This run uses the ASAP7 PDK with modified .lib files. The gates' delay, capacitance and power values were changed, so the results differ from those of the original ASAP7. The other PDK files (.lef, .gds, wire RC) are unchanged.

**src/rtl/display_render_pkg.sv**
```systemverilog
// Shared constants for the display renderer: colours, screen/border edges and paddle row.
// Flash state encodings are used only when DISPLAY_RENDER_FLASH_EN is defined.
package display_render_pkg;

   typedef logic [2:0] colour_t;

   localparam colour_t COLOUR_BLACK = 3'b000;
   localparam colour_t COLOUR_WHITE = 3'b111;
   localparam colour_t COLOUR_RED   = 3'b100;
   localparam colour_t COLOUR_GREEN = 3'b010;

   // Visible area is 0..SCREEN_RIGHT x 0..SCREEN_BOTTOM; the bottom edge has no border
   localparam int SCREEN_RIGHT  = 639;
   localparam int SCREEN_BOTTOM = 479;
   localparam int BORDER_LEFT   = 8;
   localparam int BORDER_RIGHT  = 631;
   localparam int BORDER_TOP    = 8;

   localparam int PLAYER_VSTART = 440;
   localparam int PLAYER_WIDTH  = 8;

   localparam logic [1:0] FLASH_OFF  = 2'd0;
   localparam logic [1:0] FLASH_DARK = 2'd1;
   localparam logic [1:0] FLASH_LIT  = 2'd2;

endpackage

```
**src/rtl/display_render_flash_ctrl.sv**
```systemverilog
// Win/lose colour source. With DISPLAY_RENDER_FLASH_EN the colour blinks every three
// frames (counted on vsync falling edges); without it the colour is solid.
module flash_ctrl
   import display_render_pkg::*;
(
   input  logic    clk,
   input  logic    reset_n,
   input  logic    vsync,
   input  logic    win,
   input  logic    lose,
   output colour_t flash_rgb,
   output logic    active
);

   assign active = win | lose;

`ifdef DISPLAY_RENDER_FLASH_EN
   logic       vsync_q;
   logic       frame_tick;
   logic [2:0] frame_cnt;
   logic [2:0] cnt_next;
   logic [2:0] cnt_d;
   logic [1:0] state;
   logic [1:0] state_d;

   assign frame_tick = vsync_q & ~vsync;
   assign cnt_next   = frame_cnt + {2'b00, frame_tick};

   // Transitions look at the post-increment count so state and counter switch together
   always_comb begin
      state_d = state;
      cnt_d   = cnt_next;
      case (state)
         FLASH_OFF: begin
            cnt_d = 3'd0;
            if (active) state_d = FLASH_DARK;
         end
         FLASH_DARK: begin
            if (cnt_next == 3'd3) state_d = FLASH_LIT;
         end
         FLASH_LIT: begin
            if (cnt_next == 3'd6) begin
               state_d = FLASH_DARK;
               cnt_d   = 3'd0;
            end
         end
         default: begin
            state_d = FLASH_OFF;
            cnt_d   = 3'd0;
         end
      endcase
      if (!active) begin
         state_d = FLASH_OFF;
         cnt_d   = 3'd0;
      end
   end

   always_ff @(posedge clk or negedge reset_n) begin
      if (!reset_n) begin
         vsync_q   <= 1'b0;
         frame_cnt <= 3'd0;
         state     <= FLASH_OFF;
      end else begin
         vsync_q   <= vsync;
         frame_cnt <= cnt_d;
         state     <= state_d;
      end
   end

   assign flash_rgb = (state == FLASH_LIT) ? (win ? COLOUR_WHITE : COLOUR_RED) : COLOUR_BLACK;
`else
   logic unused_flash;
   assign unused_flash = ^{clk, reset_n, vsync};
   assign flash_rgb    = win ? COLOUR_WHITE : COLOUR_RED;
`endif

endmodule

```
**src/rtl/display_render.sv**
```systemverilog
// Two-stage pixel renderer: stage 1 registers all hit tests, stage 2 the resolved colour.
// Optional blinking win/lose screen is enabled with DISPLAY_RENDER_FLASH_EN.
module display_render
   import display_render_pkg::*;
#(
   parameter int N_BALLS  = 3,
   parameter int N_BLOCKS = 13,
   parameter int BALL_R2  = 16,
   parameter int CW       = 10
)(
   input  logic                  clk,
   input  logic                  reset_n,
   input  logic [CW-1:0]         hcount,
   input  logic [CW-1:0]         vcount,
   input  logic                  vsync,
   input  logic [N_BALLS*CW-1:0] ball_x,
   input  logic [N_BALLS*CW-1:0] ball_y,
   input  logic [CW-1:0]         left_position,
   input  logic [CW-1:0]         right_position,
   input  logic                  blk_wr,
   input  logic [4:0]            blk_idx,
   input  logic [CW-1:0]         blk_x0,
   input  logic [CW-1:0]         blk_x1,
   input  logic [CW-1:0]         blk_y0,
   input  logic [CW-1:0]         blk_y1,
   input  logic [N_BLOCKS-1:0]   block_to_del,
   input  logic                  win,
   input  logic                  lose,
   output logic [2:0]            rgb,
   output logic                  player_en,
   output logic [N_BLOCKS-1:0]   block_en
);

   localparam logic [CW-1:0] SCR_R   = CW'(SCREEN_RIGHT);
   localparam logic [CW-1:0] SCR_B   = CW'(SCREEN_BOTTOM);
   localparam logic [CW-1:0] BRD_L   = CW'(BORDER_LEFT);
   localparam logic [CW-1:0] BRD_R   = CW'(BORDER_RIGHT);
   localparam logic [CW-1:0] BRD_T   = CW'(BORDER_TOP);
   localparam logic [CW-1:0] PAD_TOP = CW'(PLAYER_VSTART);
   localparam logic [CW-1:0] PAD_BOT = CW'(PLAYER_VSTART + PLAYER_WIDTH);
   localparam logic signed [2*CW+2:0] R2 = (2*CW+3)'(BALL_R2);

   logic [CW-1:0] tbl_x0 [N_BLOCKS];
   logic [CW-1:0] tbl_x1 [N_BLOCKS];
   logic [CW-1:0] tbl_y0 [N_BLOCKS];
   logic [CW-1:0] tbl_y1 [N_BLOCKS];

   colour_t flash_rgb;
   logic    flash_active;

   logic                     ball_hit;
   logic [N_BLOCKS-1:0]      blk_live;
   logic signed [CW:0]       dx;
   logic signed [CW:0]       dy;
   logic signed [2*CW+2:0]   dxe;
   logic signed [2*CW+2:0]   dye;
   logic signed [2*CW+2:0]   dist2;

   logic                s1_off;
   logic                s1_flash;
   colour_t             s1_flash_rgb;
   logic                s1_border;
   logic                s1_ball;
   logic                s1_paddle;
   logic [N_BLOCKS-1:0] s1_live;

   logic [2:0]          rgb_d;
   logic                player_d;
   logic [N_BLOCKS-1:0] block_d;

   flash_ctrl u_flash (
      .clk       (clk),
      .reset_n   (reset_n),
      .vsync     (vsync),
      .win       (win),
      .lose      (lose),
      .flash_rgb (flash_rgb),
      .active    (flash_active)
   );

   // Indices at or above N_BLOCKS match no slot, so such writes drop out naturally
   always_ff @(posedge clk or negedge reset_n) begin
      if (!reset_n) begin
         for (int i = 0; i < N_BLOCKS; i++) begin
            tbl_x0[i] <= '0;
            tbl_x1[i] <= '0;
            tbl_y0[i] <= '0;
            tbl_y1[i] <= '0;
         end
      end else if (blk_wr) begin
         for (int i = 0; i < N_BLOCKS; i++) begin
            if (blk_idx == 5'(i)) begin
               tbl_x0[i] <= blk_x0;
               tbl_x1[i] <= blk_x1;
               tbl_y0[i] <= blk_y0;
               tbl_y1[i] <= blk_y1;
            end
         end
      end
   end

   // Differences are one bit wider and signed, squares sized so the sum never wraps
   always_comb begin
      ball_hit = 1'b0;
      dx       = '0;
      dy       = '0;
      dxe      = '0;
      dye      = '0;
      dist2    = '0;
      for (int i = 0; i < N_BALLS; i++) begin
         dx    = $signed({1'b0, hcount}) - $signed({1'b0, ball_x[i*CW +: CW]});
         dy    = $signed({1'b0, vcount}) - $signed({1'b0, ball_y[i*CW +: CW]});
         dxe   = {{(CW+2){dx[CW]}}, dx};
         dye   = {{(CW+2){dy[CW]}}, dy};
         dist2 = dxe * dxe + dye * dye;
         if (dist2 < R2) ball_hit = 1'b1;
      end
   end

   always_comb begin
      blk_live = '0;
      for (int i = 0; i < N_BLOCKS; i++) begin
         blk_live[i] = (tbl_y0[i] < vcount) && (vcount < tbl_y1[i]) &&
                       (tbl_x0[i] < hcount) && (hcount < tbl_x1[i]) &&
                       !block_to_del[i];
      end
   end

   always_ff @(posedge clk or negedge reset_n) begin
      if (!reset_n) begin
         s1_off       <= 1'b0;
         s1_flash     <= 1'b0;
         s1_flash_rgb <= COLOUR_BLACK;
         s1_border    <= 1'b0;
         s1_ball      <= 1'b0;
         s1_paddle    <= 1'b0;
         s1_live      <= '0;
      end else begin
         s1_off       <= (hcount > SCR_R) || (vcount > SCR_B);
         s1_flash     <= flash_active;
         s1_flash_rgb <= flash_rgb;
         s1_border    <= (hcount < BRD_L) || (hcount > BRD_R) || (vcount < BRD_T);
         s1_ball      <= ball_hit;
         s1_paddle    <= (vcount >= PAD_TOP) && (vcount <= PAD_BOT) &&
                         (hcount >= left_position) && (hcount <= right_position);
         s1_live      <= blk_live;
      end
   end

   // x & -x isolates the lowest live slot, so at most one block_en bit is ever set
   always_comb begin
      rgb_d    = COLOUR_BLACK;
      player_d = 1'b0;
      block_d  = '0;
      if (s1_off) begin
         rgb_d = COLOUR_GREEN;
      end else if (s1_flash) begin
         rgb_d = s1_flash_rgb;
      end else if (s1_border) begin
         rgb_d = COLOUR_GREEN;
      end else if (s1_ball) begin
         rgb_d = COLOUR_WHITE;
      end else if (s1_paddle) begin
         rgb_d    = COLOUR_RED;
         player_d = 1'b1;
      end else if (|s1_live) begin
         rgb_d   = COLOUR_WHITE;
         block_d = s1_live & (~s1_live + N_BLOCKS'(1));
      end
   end

   always_ff @(posedge clk or negedge reset_n) begin
      if (!reset_n) begin
         rgb       <= 3'b000;
         player_en <= 1'b0;
         block_en  <= '0;
      end else begin
         rgb       <= rgb_d;
         player_en <= player_d;
         block_en  <= block_d;
      end
   end

endmodule

```
**config.mk**
```make
export PLATFORM = asap7
export DESIGN_NAME = display_render
export DESIGN_NICKNAME = d
export VERILOG_FILES = /design/src/rtl/display_render_pkg.sv /design/src/rtl/display_render_flash_ctrl.sv /design/src/rtl/display_render.sv
export SDC_FILE = /design/constraint.sdc
export NUM_CORES = 2
export LEC_CHECK = 0
export ABC_CLOCK_PERIOD_IN_PS = 4140
export BUFFER_PORTS_ARGS = -buffer_cell BUFx4_ASAP7_75t_R
export CAP_MARGIN = 5
export CORE_MARGIN = 1
export CORE_UTILIZATION = 52
export CORNER = WC
export DETAILED_ROUTE_END_ITERATION = 12
export GPL_ROUTABILITY_DRIVEN = 0
export PLACE_DENSITY_LB_ADDON = 0.2
export SETUP_SLACK_MARGIN = 5.0
export SLEW_MARGIN = 20
export SYNTH_ARGS = -nofsm -noshare
export SYNTH_HDL_FRONTEND = slang
export SYNTH_SLANG_ARGS = --single-unit
export WC_NLDM_LIB_FILES = /design/modified/asap7sc7p5t_AO_RVT_SS_nldm_211120.lib /design/modified/asap7sc7p5t_INVBUF_RVT_SS_nldm_220122.lib /design/modified/asap7sc7p5t_OA_RVT_SS_nldm_211120.lib /design/modified/asap7sc7p5t_SIMPLE_RVT_SS_nldm_211120.lib /design/modified/asap7sc7p5t_SEQ_RVT_SS_nldm_220123.lib
```
**constraint.sdc**
```tcl
# times in ps, capacitances in fF
create_clock -name clk -period 4140 [get_ports clk]
set_input_delay 207 -clock clk [delete_from_list [all_inputs] [get_ports clk]]
set_output_delay 207 -clock clk [all_outputs]
set_load 10 [all_outputs]
```
**asap7_excerpts/config.mk**
```make
# From asap7/config.mk (excerpt)
# The design's config.mk overrides what is set with ?=.
export DONT_USE_CELLS          = *x1p*_ASAP7* *xp*_ASAP7*
export DONT_USE_CELLS          += SDF* ICG*
export IO_PLACER_H             ?= M4
export IO_PLACER_V             ?= M5
export MIN_ROUTING_LAYER       ?= M2
export MIN_CLK_ROUTING_LAYER   ?= M4
export MAX_ROUTING_LAYER       ?= M7
```
**asap7_excerpts/tech.lef**
```lef
# From asap7/lef/asap7_tech_1x_201209.lef (excerpt)
LAYER M1
  TYPE ROUTING ;
  DIRECTION VERTICAL ;
  PITCH 0.036 ;
  WIDTH 0.018 ;
END M1
LAYER M2
  TYPE ROUTING ;
  DIRECTION HORIZONTAL ;
  WIDTH 0.018 ;
  PITCH 0.045 0.036 ;
END M2
LAYER M3
  TYPE ROUTING ;
  DIRECTION VERTICAL ;
  PITCH 0.036 ;
  WIDTH 0.018 ;
END M3
LAYER M4
  TYPE ROUTING ;
  DIRECTION HORIZONTAL ;
  PITCH 0.048 ;
  WIDTH 0.024 ;
END M4
LAYER M5
  TYPE ROUTING ;
  DIRECTION VERTICAL ;
  PITCH 0.048 ;
  WIDTH 0.024 ;
END M5
LAYER M6
  TYPE ROUTING ;
  DIRECTION HORIZONTAL ;
  PITCH 0.064 ;
  WIDTH 0.032 ;
END M6
LAYER M7
  TYPE ROUTING ;
  DIRECTION VERTICAL ;
  PITCH 0.064 ;
  WIDTH 0.032 ;
  TYPE ROUTING ;
  DIRECTION VERTICAL ;
END M7
# From asap7/lef/asap7sc7p5t_28_R_1x_220121a.lef (excerpt)
SITE asap7sc7p5t
  CLASS CORE ;
  SIZE 0.054 BY 0.270 ;
END asap7sc7p5t
```
**asap7_excerpts/setRC.tcl**
```tcl
# From asap7/setRC.tcl (excerpt)
# kohm/um and fF/um, for estimates until the routed wires are extracted.
set_layer_rc -layer M2 -resistance 4.62311E-02 -capacitance 1.84542E-01
set_layer_rc -layer M3 -resistance 3.63251E-02 -capacitance 1.53955E-01
set_layer_rc -layer M4 -resistance 2.03083E-02 -capacitance 1.89434E-01
set_layer_rc -layer M5 -resistance 1.93005E-02 -capacitance 1.71593E-01
set_layer_rc -layer M6 -resistance 1.18619E-02 -capacitance 1.76146E-01
set_layer_rc -layer M7 -resistance 1.25311E-02 -capacitance 1.47030E-01
set_wire_rc -signal -resistance 3.23151E-02 -capacitance 1.73323E-01
set_wire_rc -clock -resistance 5.13971E-02 -capacitance 1.44549E-01
```
**asap7_excerpts/modified/cells.lib**
```liberty
/* modified .lib (not the original values) */
/* An excerpt, not the whole library; the values are the modified ones that the flow read. It holds,
   for a selection of cell families, the type with the most instances after synthesis. Some cells of
   the worst setup path after synthesis are included. Delay tables are given for some arcs of that
   path, cut to the rows and columns near its slews and loads. Where several tables fit an arc's
   edges, the slowest sets its delay; tables that set no delay on this path are left out. Further
   tables are examples, with their first few index points only. All files have the units and
   conditions of the first. Everything else is left out. */
/* /design/modified/asap7sc7p5t_AO_RVT_SS_nldm_211120.lib (modified) */
library (asap7sc7p5t_AO_RVT_SS_nldm_211120) {
  delay_model : table_lookup;
  capacitive_load_unit (1,ff);
  leakage_power_unit : "1pW";
  time_unit : "1ps";
  voltage_unit : "1V";
  nom_voltage : 0.63;
  lu_table_template (delay_template_7x7_x1) {
    variable_1 : input_net_transition;
    variable_2 : total_output_net_capacitance;
  }
  cell (AO21x1_ASAP7_75t_R) {
    area : 0.08748;
    leakage_power () {
      value : 1771.08;
    }
    pin (Y) {
      direction : output;
      function : "(A1 * A2) + (B)";
    }
    pin (A1) {
      direction : input;
      capacitance : 0.401315;
      rise_capacitance : 0.401315;
      fall_capacitance : 0.395507;
    }
    pin (A2) {
      direction : input;
      capacitance : 0.412037;
      rise_capacitance : 0.411851;
      fall_capacitance : 0.412037;
    }
    pin (B) {
      direction : input;
      capacitance : 0.41273;
      rise_capacitance : 0.409766;
      fall_capacitance : 0.41273;
    }
  }
  cell (AO32x1_ASAP7_75t_R) {
    area : 0.11664;
    pin (Y) {
      direction : output;
      function : "(A1 * A2 * A3) + (B1 * B2)";
      timing () {
        related_pin : "A1";
        timing_sense : positive_unate;
        timing_type : combinational;
        when : "(A2 * A3 * B1 * !B2)";
        cell_fall (delay_template_7x7_x1) {
          index_1 ("10, 20, 40");
          index_2 ("0.72, 1.44");
          values ( \
            "34.634, 38.9355", \
            "36.4798, 40.7882", \
            "40.3626, 44.6667" \
          );
        }
      }
    }
    pin (A1) {
      direction : input;
      capacitance : 0.364243;
      rise_capacitance : 0.362003;
      fall_capacitance : 0.364243;
    }
    pin (A2) {
      direction : input;
      capacitance : 0.298626;
      rise_capacitance : 0.298626;
      fall_capacitance : 0.296534;
    }
    pin (A3) {
      direction : input;
      capacitance : 0.3363;
      rise_capacitance : 0.3363;
      fall_capacitance : 0.333321;
    }
    pin (B1) {
      direction : input;
      capacitance : 0.324006;
      rise_capacitance : 0.324006;
      fall_capacitance : 0.323822;
    }
    pin (B2) {
      direction : input;
      capacitance : 0.291013;
      rise_capacitance : 0.291013;
      fall_capacitance : 0.287745;
    }
  }
}
/* /design/modified/asap7sc7p5t_INVBUF_RVT_SS_nldm_220122.lib (modified) */
library (asap7sc7p5t_INVBUF_RVT_SS_nldm_211120) {
  lu_table_template (delay_template_7x7_x1) {
    variable_1 : input_net_transition;
    variable_2 : total_output_net_capacitance;
  }
  cell (BUFx2_ASAP7_75t_R) {
    area : 0.0729;
    leakage_power () {
      value : 3620.93;
    }
    pin (Y) {
      direction : output;
      function : "A";
      timing () {
        related_pin : "A";
        timing_sense : positive_unate;
        timing_type : combinational;
        cell_fall (delay_template_7x7_x1) {
          index_1 ("5, 10, 20, 40, 80, 160");
          index_2 ("5.76, 11.52, 23.04");
          values ( \
            "41.8464, 56.8865, 86.1077", \
            "43.5606, 58.6161, 87.8358", \
            "47.3275, 62.4096, 91.6596", \
            "54.6149, 69.5405, 98.7222", \
            "66.7915, 81.9555, 111.1", \
            "82.8795, 98.434, 127.767" \
          );
        }
      }
    }
    pin (A) {
      direction : input;
      capacitance : 0.430525;
      rise_capacitance : 0.430525;
      fall_capacitance : 0.430419;
    }
  }
  cell (INVx1_ASAP7_75t_R) {
    area : 0.04374;
    leakage_power () {
      value : 742.516;
    }
    pin (Y) {
      direction : output;
      function : "!A";
      timing () {
        related_pin : "A";
        timing_sense : negative_unate;
        timing_type : combinational;
        cell_rise (delay_template_7x7_x1) {
          index_1 ("40, 80");
          index_2 ("5.76, 11.52");
          values ( \
            "44.2774, 73.6138", \
            "56.4308, 85.8584" \
          );
        }
      }
    }
    pin (A) {
      direction : input;
      capacitance : 0.439862;
      rise_capacitance : 0.439862;
      fall_capacitance : 0.439365;
    }
  }
}
/* /design/modified/asap7sc7p5t_OA_RVT_SS_nldm_211120.lib (modified) */
library (asap7sc7p5t_OA_RVT_SS_nldm_211120) {
  lu_table_template (delay_template_7x7_x1) {
    variable_1 : input_net_transition;
    variable_2 : total_output_net_capacitance;
  }
  cell (OA211x2_ASAP7_75t_R) {
    area : 0.11664;
    pin (Y) {
      direction : output;
      function : "(A1 * B * C) + (A2 * B * C)";
      timing () {
        related_pin : "B";
        timing_sense : positive_unate;
        timing_type : combinational;
        when : "(A1 * A2 * C)";
        cell_fall (delay_template_7x7_x1) {
          index_1 ("10, 20, 40");
          index_2 ("1.44, 2.88");
          values ( \
            "50.5631, 56.3526", \
            "53.5415, 59.3286", \
            "60.0742, 65.8574" \
          );
        }
      }
    }
    pin (A1) {
      direction : input;
      capacitance : 0.371065;
      rise_capacitance : 0.369044;
      fall_capacitance : 0.371065;
    }
    pin (A2) {
      direction : input;
      capacitance : 0.39475;
      rise_capacitance : 0.39475;
      fall_capacitance : 0.394381;
    }
    pin (B) {
      direction : input;
      capacitance : 0.299252;
      rise_capacitance : 0.299252;
      fall_capacitance : 0.295147;
    }
    pin (C) {
      direction : input;
      capacitance : 0.307628;
      rise_capacitance : 0.307628;
      fall_capacitance : 0.301981;
    }
  }
  cell (OA21x2_ASAP7_75t_R) {
    area : 0.10206;
    leakage_power () {
      value : 4741.79;
    }
    pin (Y) {
      direction : output;
      function : "(A1 * B) + (A2 * B)";
    }
    pin (A1) {
      direction : input;
      capacitance : 0.420664;
      rise_capacitance : 0.416831;
      fall_capacitance : 0.420664;
    }
    pin (A2) {
      direction : input;
      capacitance : 0.445198;
      rise_capacitance : 0.445198;
      fall_capacitance : 0.444559;
    }
    pin (B) {
      direction : input;
      capacitance : 0.435919;
      rise_capacitance : 0.435919;
      fall_capacitance : 0.430949;
    }
  }
}
/* /design/modified/asap7sc7p5t_SIMPLE_RVT_SS_nldm_211120.lib (modified) */
library (asap7sc7p5t_SIMPLE_RVT_SS_nldm_211120) {
  lu_table_template (delay_template_7x7_x1) {
    variable_1 : input_net_transition;
    variable_2 : total_output_net_capacitance;
  }
  power_lut_template (power_template_7x7_x1) {
    variable_1 : input_transition_time;
    variable_2 : total_output_net_capacitance;
  }
  cell (AND2x2_ASAP7_75t_R) {
    area : 0.08748;
    leakage_power () {
      value : 4245.9;
    }
    pin (Y) {
      direction : output;
      function : "(A * B)";
      timing () {
        related_pin : "A";
        timing_sense : positive_unate;
        timing_type : combinational;
        cell_rise (delay_template_7x7_x1) {
          index_1 ("5, 10");
          index_2 ("1.44, 2.88");
          values ( \
            "18.6989, 22.4482", \
            "19.6411, 23.3886" \
          );
        }
      }
    }
    pin (A) {
      direction : input;
      capacitance : 0.384847;
      rise_capacitance : 0.384847;
      fall_capacitance : 0.375952;
    }
    pin (B) {
      direction : input;
      capacitance : 0.421734;
      rise_capacitance : 0.421304;
      fall_capacitance : 0.421734;
    }
  }
  cell (MAJx2_ASAP7_75t_R) {
    area : 0.13122;
    leakage_power () {
      value : 3847.63;
    }
    pin (Y) {
      direction : output;
      function : "(A * B) + (A * C) + (B * C)";
      timing () {
        related_pin : "C";
        timing_sense : positive_unate;
        timing_type : combinational;
        when : "(A * !B)";
        cell_fall (delay_template_7x7_x1) {
          index_1 ("5, 10, 20, 40");
          index_2 ("1.44, 2.88");
          values ( \
            "26.0371, 29.4612", \
            "26.8772, 30.3014", \
            "28.4684, 31.9091", \
            "31.5708, 34.9979" \
          );
        }
      }
      timing () {
        related_pin : "C";
        timing_sense : positive_unate;
        timing_type : combinational;
        when : "(!A * B)";
        cell_fall (delay_template_7x7_x1) {
          index_1 ("5, 10, 20, 40");
          index_2 ("1.44, 2.88");
          values ( \
            "25.762, 29.1916", \
            "26.8369, 30.274", \
            "28.7149, 32.1429", \
            "32.0747, 35.4966" \
          );
        }
      }
      internal_power () {
        related_pin : "C";
        when : "(!A * B)";
        rise_power (power_template_7x7_x1) {
          index_1 ("5, 10, 20");
          index_2 ("1.44, 2.88, 5.76");
          values ( \
            "0.117331, 0.122356, 0.127936", \
            "0.114915, 0.119594, 0.125548", \
            "0.112001, 0.11691, 0.122786" \
          );
        }
      }
    }
    pin (A) {
      direction : input;
      capacitance : 0.611468;
      rise_capacitance : 0.611153;
      fall_capacitance : 0.611468;
    }
    pin (B) {
      direction : input;
      capacitance : 1.15085;
      rise_capacitance : 1.14161;
      fall_capacitance : 1.15085;
    }
    pin (C) {
      direction : input;
      capacitance : 0.970883;
      rise_capacitance : 0.970883;
      fall_capacitance : 0.969005;
    }
  }
  cell (NAND2x1_ASAP7_75t_R) {
    area : 0.08748;
    leakage_power () {
      value : 1489.05;
    }
    pin (Y) {
      direction : output;
      function : "(!A) + (!B)";
      timing () {
        related_pin : "A";
        timing_sense : negative_unate;
        timing_type : combinational;
        cell_rise (delay_template_7x7_x1) {
          index_1 ("5, 10");
          index_2 ("0.72, 1.44, 2.88");
          values ( \
            "10.7183, 14.1169, 20.771", \
            "11.8956, 15.3234, 22.0051" \
          );
        }
      }
    }
    pin (A) {
      direction : input;
      capacitance : 1.01739;
      rise_capacitance : 1.01739;
      fall_capacitance : 0.981662;
    }
    pin (B) {
      direction : input;
      capacitance : 1.01689;
      rise_capacitance : 1.01679;
      fall_capacitance : 1.01689;
    }
  }
  cell (NOR2x1_ASAP7_75t_R) {
    area : 0.08748;
    leakage_power () {
      value : 2475.13;
    }
    pin (Y) {
      direction : output;
      function : "(!A * !B)";
      timing () {
        related_pin : "A";
        timing_sense : negative_unate;
        timing_type : combinational;
        cell_rise (delay_template_7x7_x1) {
          index_1 ("5, 10");
          index_2 ("0.72, 1.44, 2.88");
          values ( \
            "10.0402, 13.3883, 20.0113", \
            "11.2153, 14.5882, 21.2385" \
          );
        }
      }
    }
    pin (A) {
      direction : input;
      capacitance : 0.752164;
      rise_capacitance : 0.730474;
      fall_capacitance : 0.752164;
    }
    pin (B) {
      direction : input;
      capacitance : 0.764523;
      rise_capacitance : 0.764523;
      fall_capacitance : 0.763145;
    }
  }
  cell (OR2x2_ASAP7_75t_R) {
    area : 0.08748;
    leakage_power () {
      value : 2474.82;
    }
    pin (Y) {
      direction : output;
      function : "(A) + (B)";
    }
    pin (A) {
      direction : input;
      capacitance : 0.491955;
      rise_capacitance : 0.483229;
      fall_capacitance : 0.491955;
    }
    pin (B) {
      direction : input;
      capacitance : 0.506294;
      rise_capacitance : 0.506294;
      fall_capacitance : 0.505248;
    }
  }
  cell (OR4x1_ASAP7_75t_R) {
    area : 0.10206;
    pin (Y) {
      direction : output;
      function : "(A) + (B) + (C) + (D)";
      timing () {
        related_pin : "B";
        timing_sense : positive_unate;
        timing_type : combinational;
        cell_fall (delay_template_7x7_x1) {
          index_1 ("10, 20");
          index_2 ("2.88, 5.76");
          values ( \
            "55.9864, 69.1972", \
            "57.4005, 70.6071" \
          );
        }
      }
    }
    pin (A) {
      direction : input;
      capacitance : 0.576148;
      rise_capacitance : 0.576148;
      fall_capacitance : 0.573217;
    }
    pin (B) {
      direction : input;
      capacitance : 0.530275;
      rise_capacitance : 0.52362;
      fall_capacitance : 0.530275;
    }
    pin (C) {
      direction : input;
      capacitance : 0.526087;
      rise_capacitance : 0.517865;
      fall_capacitance : 0.526087;
    }
    pin (D) {
      direction : input;
      capacitance : 0.545944;
      rise_capacitance : 0.535903;
      fall_capacitance : 0.545944;
    }
  }
  cell (TIEHIx1_ASAP7_75t_R) {
    area : 0.04374;
    leakage_power () {
      value : 1.56864;
    }
    pin (H) {
      direction : output;
      function : "1";
    }
  }
  cell (XNOR2x1_ASAP7_75t_R) {
    area : 0.17496;
    pin (Y) {
      direction : output;
      function : "(A * B) + (!A * !B)";
      timing () {
        related_pin : "B";
        timing_sense : positive_unate;
        timing_type : combinational;
        when : "A";
        cell_fall (delay_template_7x7_x1) {
          index_1 ("10, 20, 40");
          index_2 ("0.72, 1.44");
          values ( \
            "19.7192, 22.4238", \
            "22.3264, 25.0339", \
            "27.1266, 29.8089" \
          );
        }
      }
    }
    pin (A) {
      direction : input;
      capacitance : 1.18413;
      rise_capacitance : 1.17398;
      fall_capacitance : 1.18413;
    }
    pin (B) {
      direction : input;
      capacitance : 1.19163;
      rise_capacitance : 1.18674;
      fall_capacitance : 1.19163;
    }
  }
  cell (XNOR2x2_ASAP7_75t_R) {
    area : 0.16038;
    leakage_power () {
      value : 6494.32;
    }
    pin (Y) {
      direction : output;
      function : "(A * B) + (!A * !B)";
      internal_power () {
        related_pin : "B";
        when : "!A";
        rise_power (power_template_7x7_x1) {
          index_1 ("5, 10, 20");
          index_2 ("1.44, 2.88");
          values ( \
            "0.299838, 0.304116", \
            "0.297095, 0.301282", \
            "0.294388, 0.2986" \
          );
        }
      }
    }
    pin (A) {
      direction : input;
      capacitance : 0.766862;
      rise_capacitance : 0.76617;
      fall_capacitance : 0.766862;
    }
    pin (B) {
      direction : input;
      capacitance : 0.729972;
      rise_capacitance : 0.729972;
      fall_capacitance : 0.657601;
    }
  }
}
/* /design/modified/asap7sc7p5t_SEQ_RVT_SS_nldm_220123.lib (modified) */
library (asap7sc7p5t_SEQ_RVT_SS_nldm_220123) {
  lu_table_template (delay_template_7x7) {
    variable_1 : input_net_transition;
    variable_2 : total_output_net_capacitance;
  }
  power_lut_template (passive_power_template_7x1) {
    variable_1 : input_transition_time;
  }
  cell (DFFASRHQNx1_ASAP7_75t_R) {
    area : 0.37908;
    leakage_power () {
      value : 3924.3;
    }
    pin (QN) {
      direction : output;
      function : "IQN";
      timing () {
        related_pin : "CLK";
        timing_sense : non_unate;
        timing_type : rising_edge;
        cell_rise (delay_template_7x7) {
          index_1 ("5, 10, 20");
          index_2 ("0.72, 1.44");
          values ( \
            "49.0172, 54.3022", \
            "50.2145, 55.5091", \
            "52.6314, 57.9311" \
          );
        }
      }
    }
    pin (CLK) {
      direction : input;
      capacitance : 0.334166;
      rise_capacitance : 0.334166;
      fall_capacitance : 0.333715;
      internal_power () {
        when : "(!D * !RESETN * !SETN * !QN)";
        rise_power (passive_power_template_7x1) {
          index_1 ("5, 10, 20");
          values ( \
            "0.225004, 0.223338, 0.220698" \
          );
        }
      }
    }
    pin (D) {
      direction : input;
      capacitance : 0.406414;
      rise_capacitance : 0.406414;
      fall_capacitance : 0.401704;
    }
    pin (RESETN) {
      direction : input;
      capacitance : 0.542099;
      rise_capacitance : 0.542099;
      fall_capacitance : 0.539821;
    }
    pin (SETN) {
      direction : input;
      capacitance : 0.790336;
      rise_capacitance : 0.790336;
      fall_capacitance : 0.789943;
    }
    ff (IQN,IQNN) {
      clear : "!SETN";
      clocked_on : "CLK";
      next_state : "!D";
      preset : "!RESETN";
    }
  }
}
```
# results with the modified .lib
; Word level (Yosys, flattened, before mapping)
; Index checks and enable logic that the tools add are counted.
[classes]
addsub = 10
multipliers = 6
n_lt_le_gt_ge = 64
n_eq_ne = 12
n_mux = 21
bitwise = 3
n_reduce_logical = 86
[ops]
columns = cell, count
row1 = less-than comparator 10 bit, 52
row2 = multiplier 11 x 11 -> 22 bit, 6
row3 = 2-to-1 mux 13 bit, 6
row4 = adder 22 x 22 -> 23 bit, 3
row5 = "less-than comparator 23 x 6 -> 1 bit, second input constant", 3
row6 = subtractor 10 x 10 -> 11 bit, 6
row7 = logical AND 1 bit, 55
row8 = AND reduction 2 bit, 13
row9 = "== test 5 x 4 -> 1 bit, second input constant", 5
row10 = "== test 5 x 3 -> 1 bit, second input constant", 4
row11 = "greater-than comparator 10 bit, second input constant", 2
row12 = "less-than comparator 10 x 4 -> 1 bit, second input constant", 2
row13 = 2-to-1 mux 3 bit, 6
row14 = "adder 13 x 1 -> 13 bit, second input constant", 1
row15 = bitwise AND 13 bit, 1
row16 = logical NOT 1 bit, 13
row17 = NOT 13 bit, 1
row18 = OR reduction 13 bit, 1
row19 = "== test 5 x 2 -> 1 bit, second input constant", 2
row20 = greater-or-equal comparator 10 bit, 1
row21 = "greater-or-equal comparator 10 x 9 -> 1 bit, second input constant", 1
row22 = "greater-than comparator 10 x 9 -> 1 bit, second input constant", 1
row23 = <= comparator 10 bit, 1
row24 = "<= comparator 10 x 9 -> 1 bit, second input constant", 1
row25 = other kinds (6), 15
[totals]
reg_bits = 558
in_bits = 164
output_inout_bits = 17
elab_cells = 264

; Longest topological paths before layout
[logic_depth]
word_depth = 9
depth_mapped = 43
ltp_nobuf = 40

; Cells and area by module
; Synthesis repeated with hierarchy kept, for this count alone.
[hier_totals]
hier_cells = 6829
hier_area_um2 = 855.350
[by_module_without_submodules]
columns = mod, n_inst, cells_each, area_each_um2, seq_area_each_um2
row1 = display_render, 1, 6824, 854.913, 211.527
row2 = flash_ctrl, 1, 5, 0.437, 0.000

; Worst setup path after synthesis
; No wires, ideal clock.
[synth_path]
path_type = in2reg
start = input hcount[1]
end = register s1_ball
setup_time_ps = 7.1
t_arrival_ps = 1639.1
required_time_ps = 4132.9
path_slack_ps = 2493.8
cell_stages = 39
path_buffers = 5
path_cell_list = BUFx2 > BUFx2 > INVx1 > FAx1 > FAx1 > INVx1 > MAJx2 > AO221x1 > BUFx3 > OA211x2 > OR4x1 > BUFx2 > OR2x2 > BUFx2 > FAx1 > FAx1 > INVx1 > FAx1 > (+3 left out) > FAx1 > INVx1 > FAx1 > INVx1 > FAx1 > OA21x2 > OA211x2 > AOI211x1 > OAI21x1 > AO221x1 > OA211x2 > MAJx2 > MAJx2 > MAJx2 > MAJx2 > XNOR2x1 > AO32x1 > AO211x2
[synth_between]
elab_chain_cells = 7
word_cells_on_any_way = 15
cone_classes = add/sub: 6 / mul: 3 / order compare: 3 / mux: 3
[synth_rtl]
columns = element, line
row1 = "start, declared", display_render.sv:13  ; input logic [CW-1:0] hcount,
row2 = subtractor 10 x 10 -> 11 bit, display_render.sv:111  ; dx = $signed({1'b0, hcount}) - $signed({1'b0, ball_x[i*CW +: CW]});
row3 = multiplier 11 x 11 -> 22 bit, display_render.sv:115  ; dist2 = dxe * dxe + dye * dye;
row4 = adder 22 x 22 -> 23 bit, display_render.sv:115
row5 = less-than comparator 23 x 6 -> 1 bit, display_render.sv:116  ; if (dist2 < R2) ball_hit = 1'b1;
row6 = 2-to-1 mux 1 bit (2 in series), display_render.sv:116
row7 = 2-to-1 mux 1 bit (*), display_render.sv:116
row8 = net ball_hit, display_render.sv:51  ; logic ball_hit;
row9 = "end signal, assigned", display_render.sv:143  ; s1_ball <= ball_hit;
row10 = "end, declared", display_render.sv:63  ; logic s1_ball;
; The timed path passes the listed nets; every way through them passes the cells marked *.
; A chain may end at the register's enable or synchronous reset.

; Worst setup path after layout
; Ends and elaborated chain as after synthesis.

; Cells and area after synthesis, for the excerpt's cell types
[synth_cell_usage]
columns = cell_type, count, total_area_um2
row1 = BUFx2, 964, 70.276
row2 = INVx1, 956, 41.815
row3 = AO21x1, 668, 58.437
row4 = NOR2x1, 630, 55.112
row5 = DFFASRHQNx1, 557, 211.148
row6 = MAJx2, 548, 71.909
row7 = XNOR2x2, 489, 78.426
row8 = AND2x2, 324, 28.344
row9 = NAND2x1, 185, 16.184
row10 = OR2x2, 95, 8.311
row11 = OA21x2, 90, 9.185
row12 = OA211x2, 69, 8.048
row13 = AO32x1, 40, 4.666
row14 = OR4x1, 38, 3.878
row15 = XNOR2x1, 8, 1.400
row16 = TIEHIx1, 1, 0.044
row17 = other types (30), 1207, 192.339
row18 = all cells, 6869, 859.520

; Cell delays on the worst setup path before layout
; No wires, ideal clock.
[synth_launch]
path_type = in2reg
input_arrival_ps = 207.0
[synth_arcs]
columns = cell_type, arc, edge_in_out, in_slew_ps, output_load_fF, arc_delay_ps
row1 = BUFx2, A -> Y, fall -> fall, 0.0, 8.92, 48.4
row2 = BUFx2, A -> Y, fall -> fall, 52.7, 10.80, 71.6
row3 = INVx1, A -> Y, fall -> rise, 62.6, 6.77, 56.3
row4 = FAx1, A -> CON, rise -> fall, 84.3, 1.54, 30.4
row5 = FAx1, CI -> CON, fall -> rise, 36.3, 1.97, 33.6
row6 = INVx1, A -> Y, rise -> fall, 55.5, 0.97, 18.1
row7 = MAJx2, C -> Y, fall -> fall, 18.8, 1.32, 28.2
row8 = AO221x1, B2 -> Y, fall -> fall, 11.6, 0.50, 34.8
row9 = BUFx3, A -> Y, fall -> fall, 14.2, 4.05, 35.0
row10 = OA211x2, B -> Y, fall -> fall, 21.9, 0.53, 50.5
row11 = OR4x1, B -> Y, fall -> fall, 18.5, 3.86, 61.7
row12 = BUFx2, A -> Y, fall -> fall, 42.2, 6.72, 57.8
row13 = (+17 left out), n/a, n/a, n/a, n/a, n/a
row14 = OA211x2, B -> Y, fall -> fall, 13.2, 0.70, 48.5
row15 = AOI211x1, C -> Y, fall -> rise, 19.3, 2.03, 28.7
row16 = OAI21x1, A1 -> Y, rise -> fall, 47.2, 0.66, 17.2
row17 = AO221x1, B1 -> Y, fall -> fall, 18.0, 0.30, 34.1
row18 = OA211x2, B -> Y, fall -> fall, 13.0, 1.74, 52.6
row19 = MAJx2, C -> Y, fall -> fall, 24.2, 0.97, 28.3
row20 = MAJx2, C -> Y, fall -> fall, 11.4, 1.74, 27.8
row21 = MAJx2, C -> Y, fall -> fall, 13.6, 0.97, 26.4
row22 = MAJx2, C -> Y, fall -> fall, 11.2, 1.19, 26.5
row23 = XNOR2x1, B -> Y, fall -> fall, 11.4, 0.36, 18.8
row24 = AO32x1, A1 -> Y, fall -> fall, 10.5, 0.63, 34.2
row25 = AO211x2, C -> Y, fall -> fall, 14.7, 0.40, 27.5
[synth_capture]
t_arrival_ps = 1639.1
required_time_ps = 4132.9
path_slack_ps = 2493.8

# results with the modified .lib
==> results.ini <==
[status]
status = complete, no violations

[floorplan]
die_h_um = 42.66
die-area_um2 = 1820
initial_core_util_pct = 52.26
io_pins = 181
core-area_um2 = 1645
fp-row-count = 150
die_w_um = 42.66

[job]
drv_cap = 0

[drt]
vias = 54090
routed.top_layer = M6
drt-total-wl_um = 17990
first_pass_iters = 4
wl_m2_um = 6577
drt_drc_violations_left = 0
routed-wl-m4_um = 1590
drt-wirelength-per-cell_um = 2.531
m3_length_um = 9422
via_per_inst = 7.609
drt_iter0_markers = 1179
drtAntennaViolNets = 0

[setup_path]
crit_arrival_ps = 1721
crit_required_ps = 4258
end_kind = flop
path_buf_inv = 8
r2r_slack_ps = 3725
r2r-end = s1_live[12]
r2r-start = tbl_y1[0]
cp_max_fo = 27
worstSetupPathType = in2reg
cp_num_cells = 36
crit_path_frequent_cell = FAx1
critical_path.top_delay_family = adder cells
cp-start-kind = primary input
crit_path_top_delay_cell = FAx1
crit_end = s1_ball
startpoint = hcount[1]
crit_path_max_incr_delay_ps = 111
ff2ff_path_depth = 11

[cells_and_area]
areaGrowthSynthToFinish_pct = 0.04921
drive_above_1_share_pct = 32.04
nFillCells = 8586
seqCellArea_um2 = 211.1
insertedDiodeCount = 0
fin_nets = 7368
multiInputGateArea_um2 = 534.1
stdcell_count = 7108

[cts]
cts_root_buf = BUFx8
clock_latency_ps = 151
cts_tree = built
cts.sinks = 557
cts_made_buffers = 30
htree_levels = 1
cts_resized = 0
cts_setup_buffers = 0
clockBufferDepth = 3
hold_buffers = 0
clk_pin_slew_ps = 23

[sta]
tns_ps = 0
rsz0062_at_grt = no
tightest_slew_ps = 230.4
finalClockSkew_ps = 18.31
fin_crit_sh_pct = 38.72
finalHoldViolations = 0
max_freq_mhz = 623.9
fin_crit_ps = 1603
slew-limit-headroom_pct = 28.01
setup_violations = 0
drv_slew = 0

[yosys]
ys_top_cells_by_count = 964 x BUFx2, 956 x INVx1, 668 x AO21x1
synth_area_leaders = DFFASRHQNx1 25%, FAx1 12%, XNOR2x2 9.1%
synth_compound_area_share_pct = 12.67
synth_comb_area_leader = adder cells
yosys_warnings = 1
netlist_area_um2 = 859.5
synth_top_flop_cell = DFFASRHQNx1
synth-adder-area-share_pct = 20.10
ys_seq_area_share_pct = 24.57
synth_top_cell_by_area = DFFASRHQNx1
synth_most_common_cell = BUFx2
synth_seq_cells = 557
synth_xor_area_share_pct = 13.13
syn_area_per_cell_um2 = 0.1251
synth_top_area_share_pct = 24.57
synth-async-reset-ratio_pct = 100.0
synthSimpleGateAreaFrac_pct = 16.24
synthCells = 6869
synth_cell_types = 46

[hold_path]
min_delay_path_depth = 1
hp-start = s1_live[8]
hp-class = reg2reg

[global_route]
grt_max_degree = 92
grt_pass1_vias = 49960
overflow = 0
grt_pass1_wl_um = 27700
grtUsageTotal_pct = 11.81

[placed_design]
dpl.hpwl_um = 13870
dp.cells = 7053
port-buffer-count = 179

-- cell families (layout without fill, tap and decap cells) --
group,Yosys count,after routing
XOR/XNOR,703,703
AND/OR/NAND/NOR,1564,1564
AO/OA/AOI/OAI,1061,1061
other,1,558
flip-flops,557,557
buffers and inverters,1941,1247
adder cells (fa/ha/maj),1042,1042
-- layout make-up --
type / instances / area share, %
multi-input cells: 4370 / 62.11
flip-flops and latches: 557 / 24.55
inverters: 960 / 4.890
tie cells: 558 / 2.838
repair buffers: 233 / 2.811
clock buffers: 50 / 1.451
well taps: 376 / 1.275
clock inverters: 4 / 0.06782
-- worst reg2reg max path, stage delays in order, from the launching register on --
cell and delay [ps]:
DFFASRHQNx1 64, OA21x2 37, AO21x1 30, MAJx2 28, MAJx2 27, MAJx2 27
MAJx2 27, MAJx2 28, MAJx2 28, AND3x1 18, OR4x1 56, INVx1 15
-- worst min path at each step --
stage | to | slack, ps
floorplan | rgb[1] | 54
global placement | rgb[1] | 58
detailed placement | rgb[1] | 59
CTS | rgb[1] | 59
global route | rgb[1] | 62
finish | block_en[10] | 59
-- sequential cells by signal, summed over array words and instances (netlist names) --
name,flops
tbl_x0,130
tbl_x1,130
tbl_y0,130
tbl_y1,130
block_en,13
s1_live,13
rgb,3
s1_flash_rgb,2
player_en,1
s1_ball,1
s1_border,1
s1_flash,1
s1_off,1
s1_paddle,1
-- through the flow --
step                utilization, %  setup WS [ps]  hold WS [ps]  instance area, um^2
detailed placement           51.47           2388         59.18                846.6
global route                 52.29           2490         61.62                859.9
CTS                          52.27           2539         59.30                859.6
finish                       52.29           2537         58.96                859.9
floorplan                        -           2494         53.96                883.9
global placement             51.47           2392         58.32                846.6
-- cell usage in the layout, fill, tap and decap left out, types with 39 or more instances in the layout --
cell type | Yosys | layout
INVx1 | 956 | 956
AOI21x1 | 39 | 39
TIEHIx1 | 1 | 558
BUFx3 | 10 | 39
NOR2x1 | 630 | 630
MAJx2 | 548 | 548
DFFASRHQNx1 | 557 | 557
AND2x2 | 324 | 324
AO21x1 | 668 | 668
FAx1 | 494 | 494
NAND2x1 | 185 | 185
XOR2x2 | 206 | 206
BUFx4 | 0 | 178
OA21x2 | 90 | 90
OR3x1 | 65 | 65
AO32x1 | 40 | 40
OR2x2 | 95 | 95
XNOR2x2 | 489 | 489
AND3x1 | 149 | 149
OA211x2 | 69 | 69
-- per-layer routing --
layer  vias up  track usage, %
M5           4           1.694
M7           -               0
M1       19240               -
M2       31850           28.07
M3        2770           25.74
M6           0               0
M4         224           1.830
Power is not shown: default switching activity piles up to over one toggle a cycle in this logic, so the estimate is an artifact.
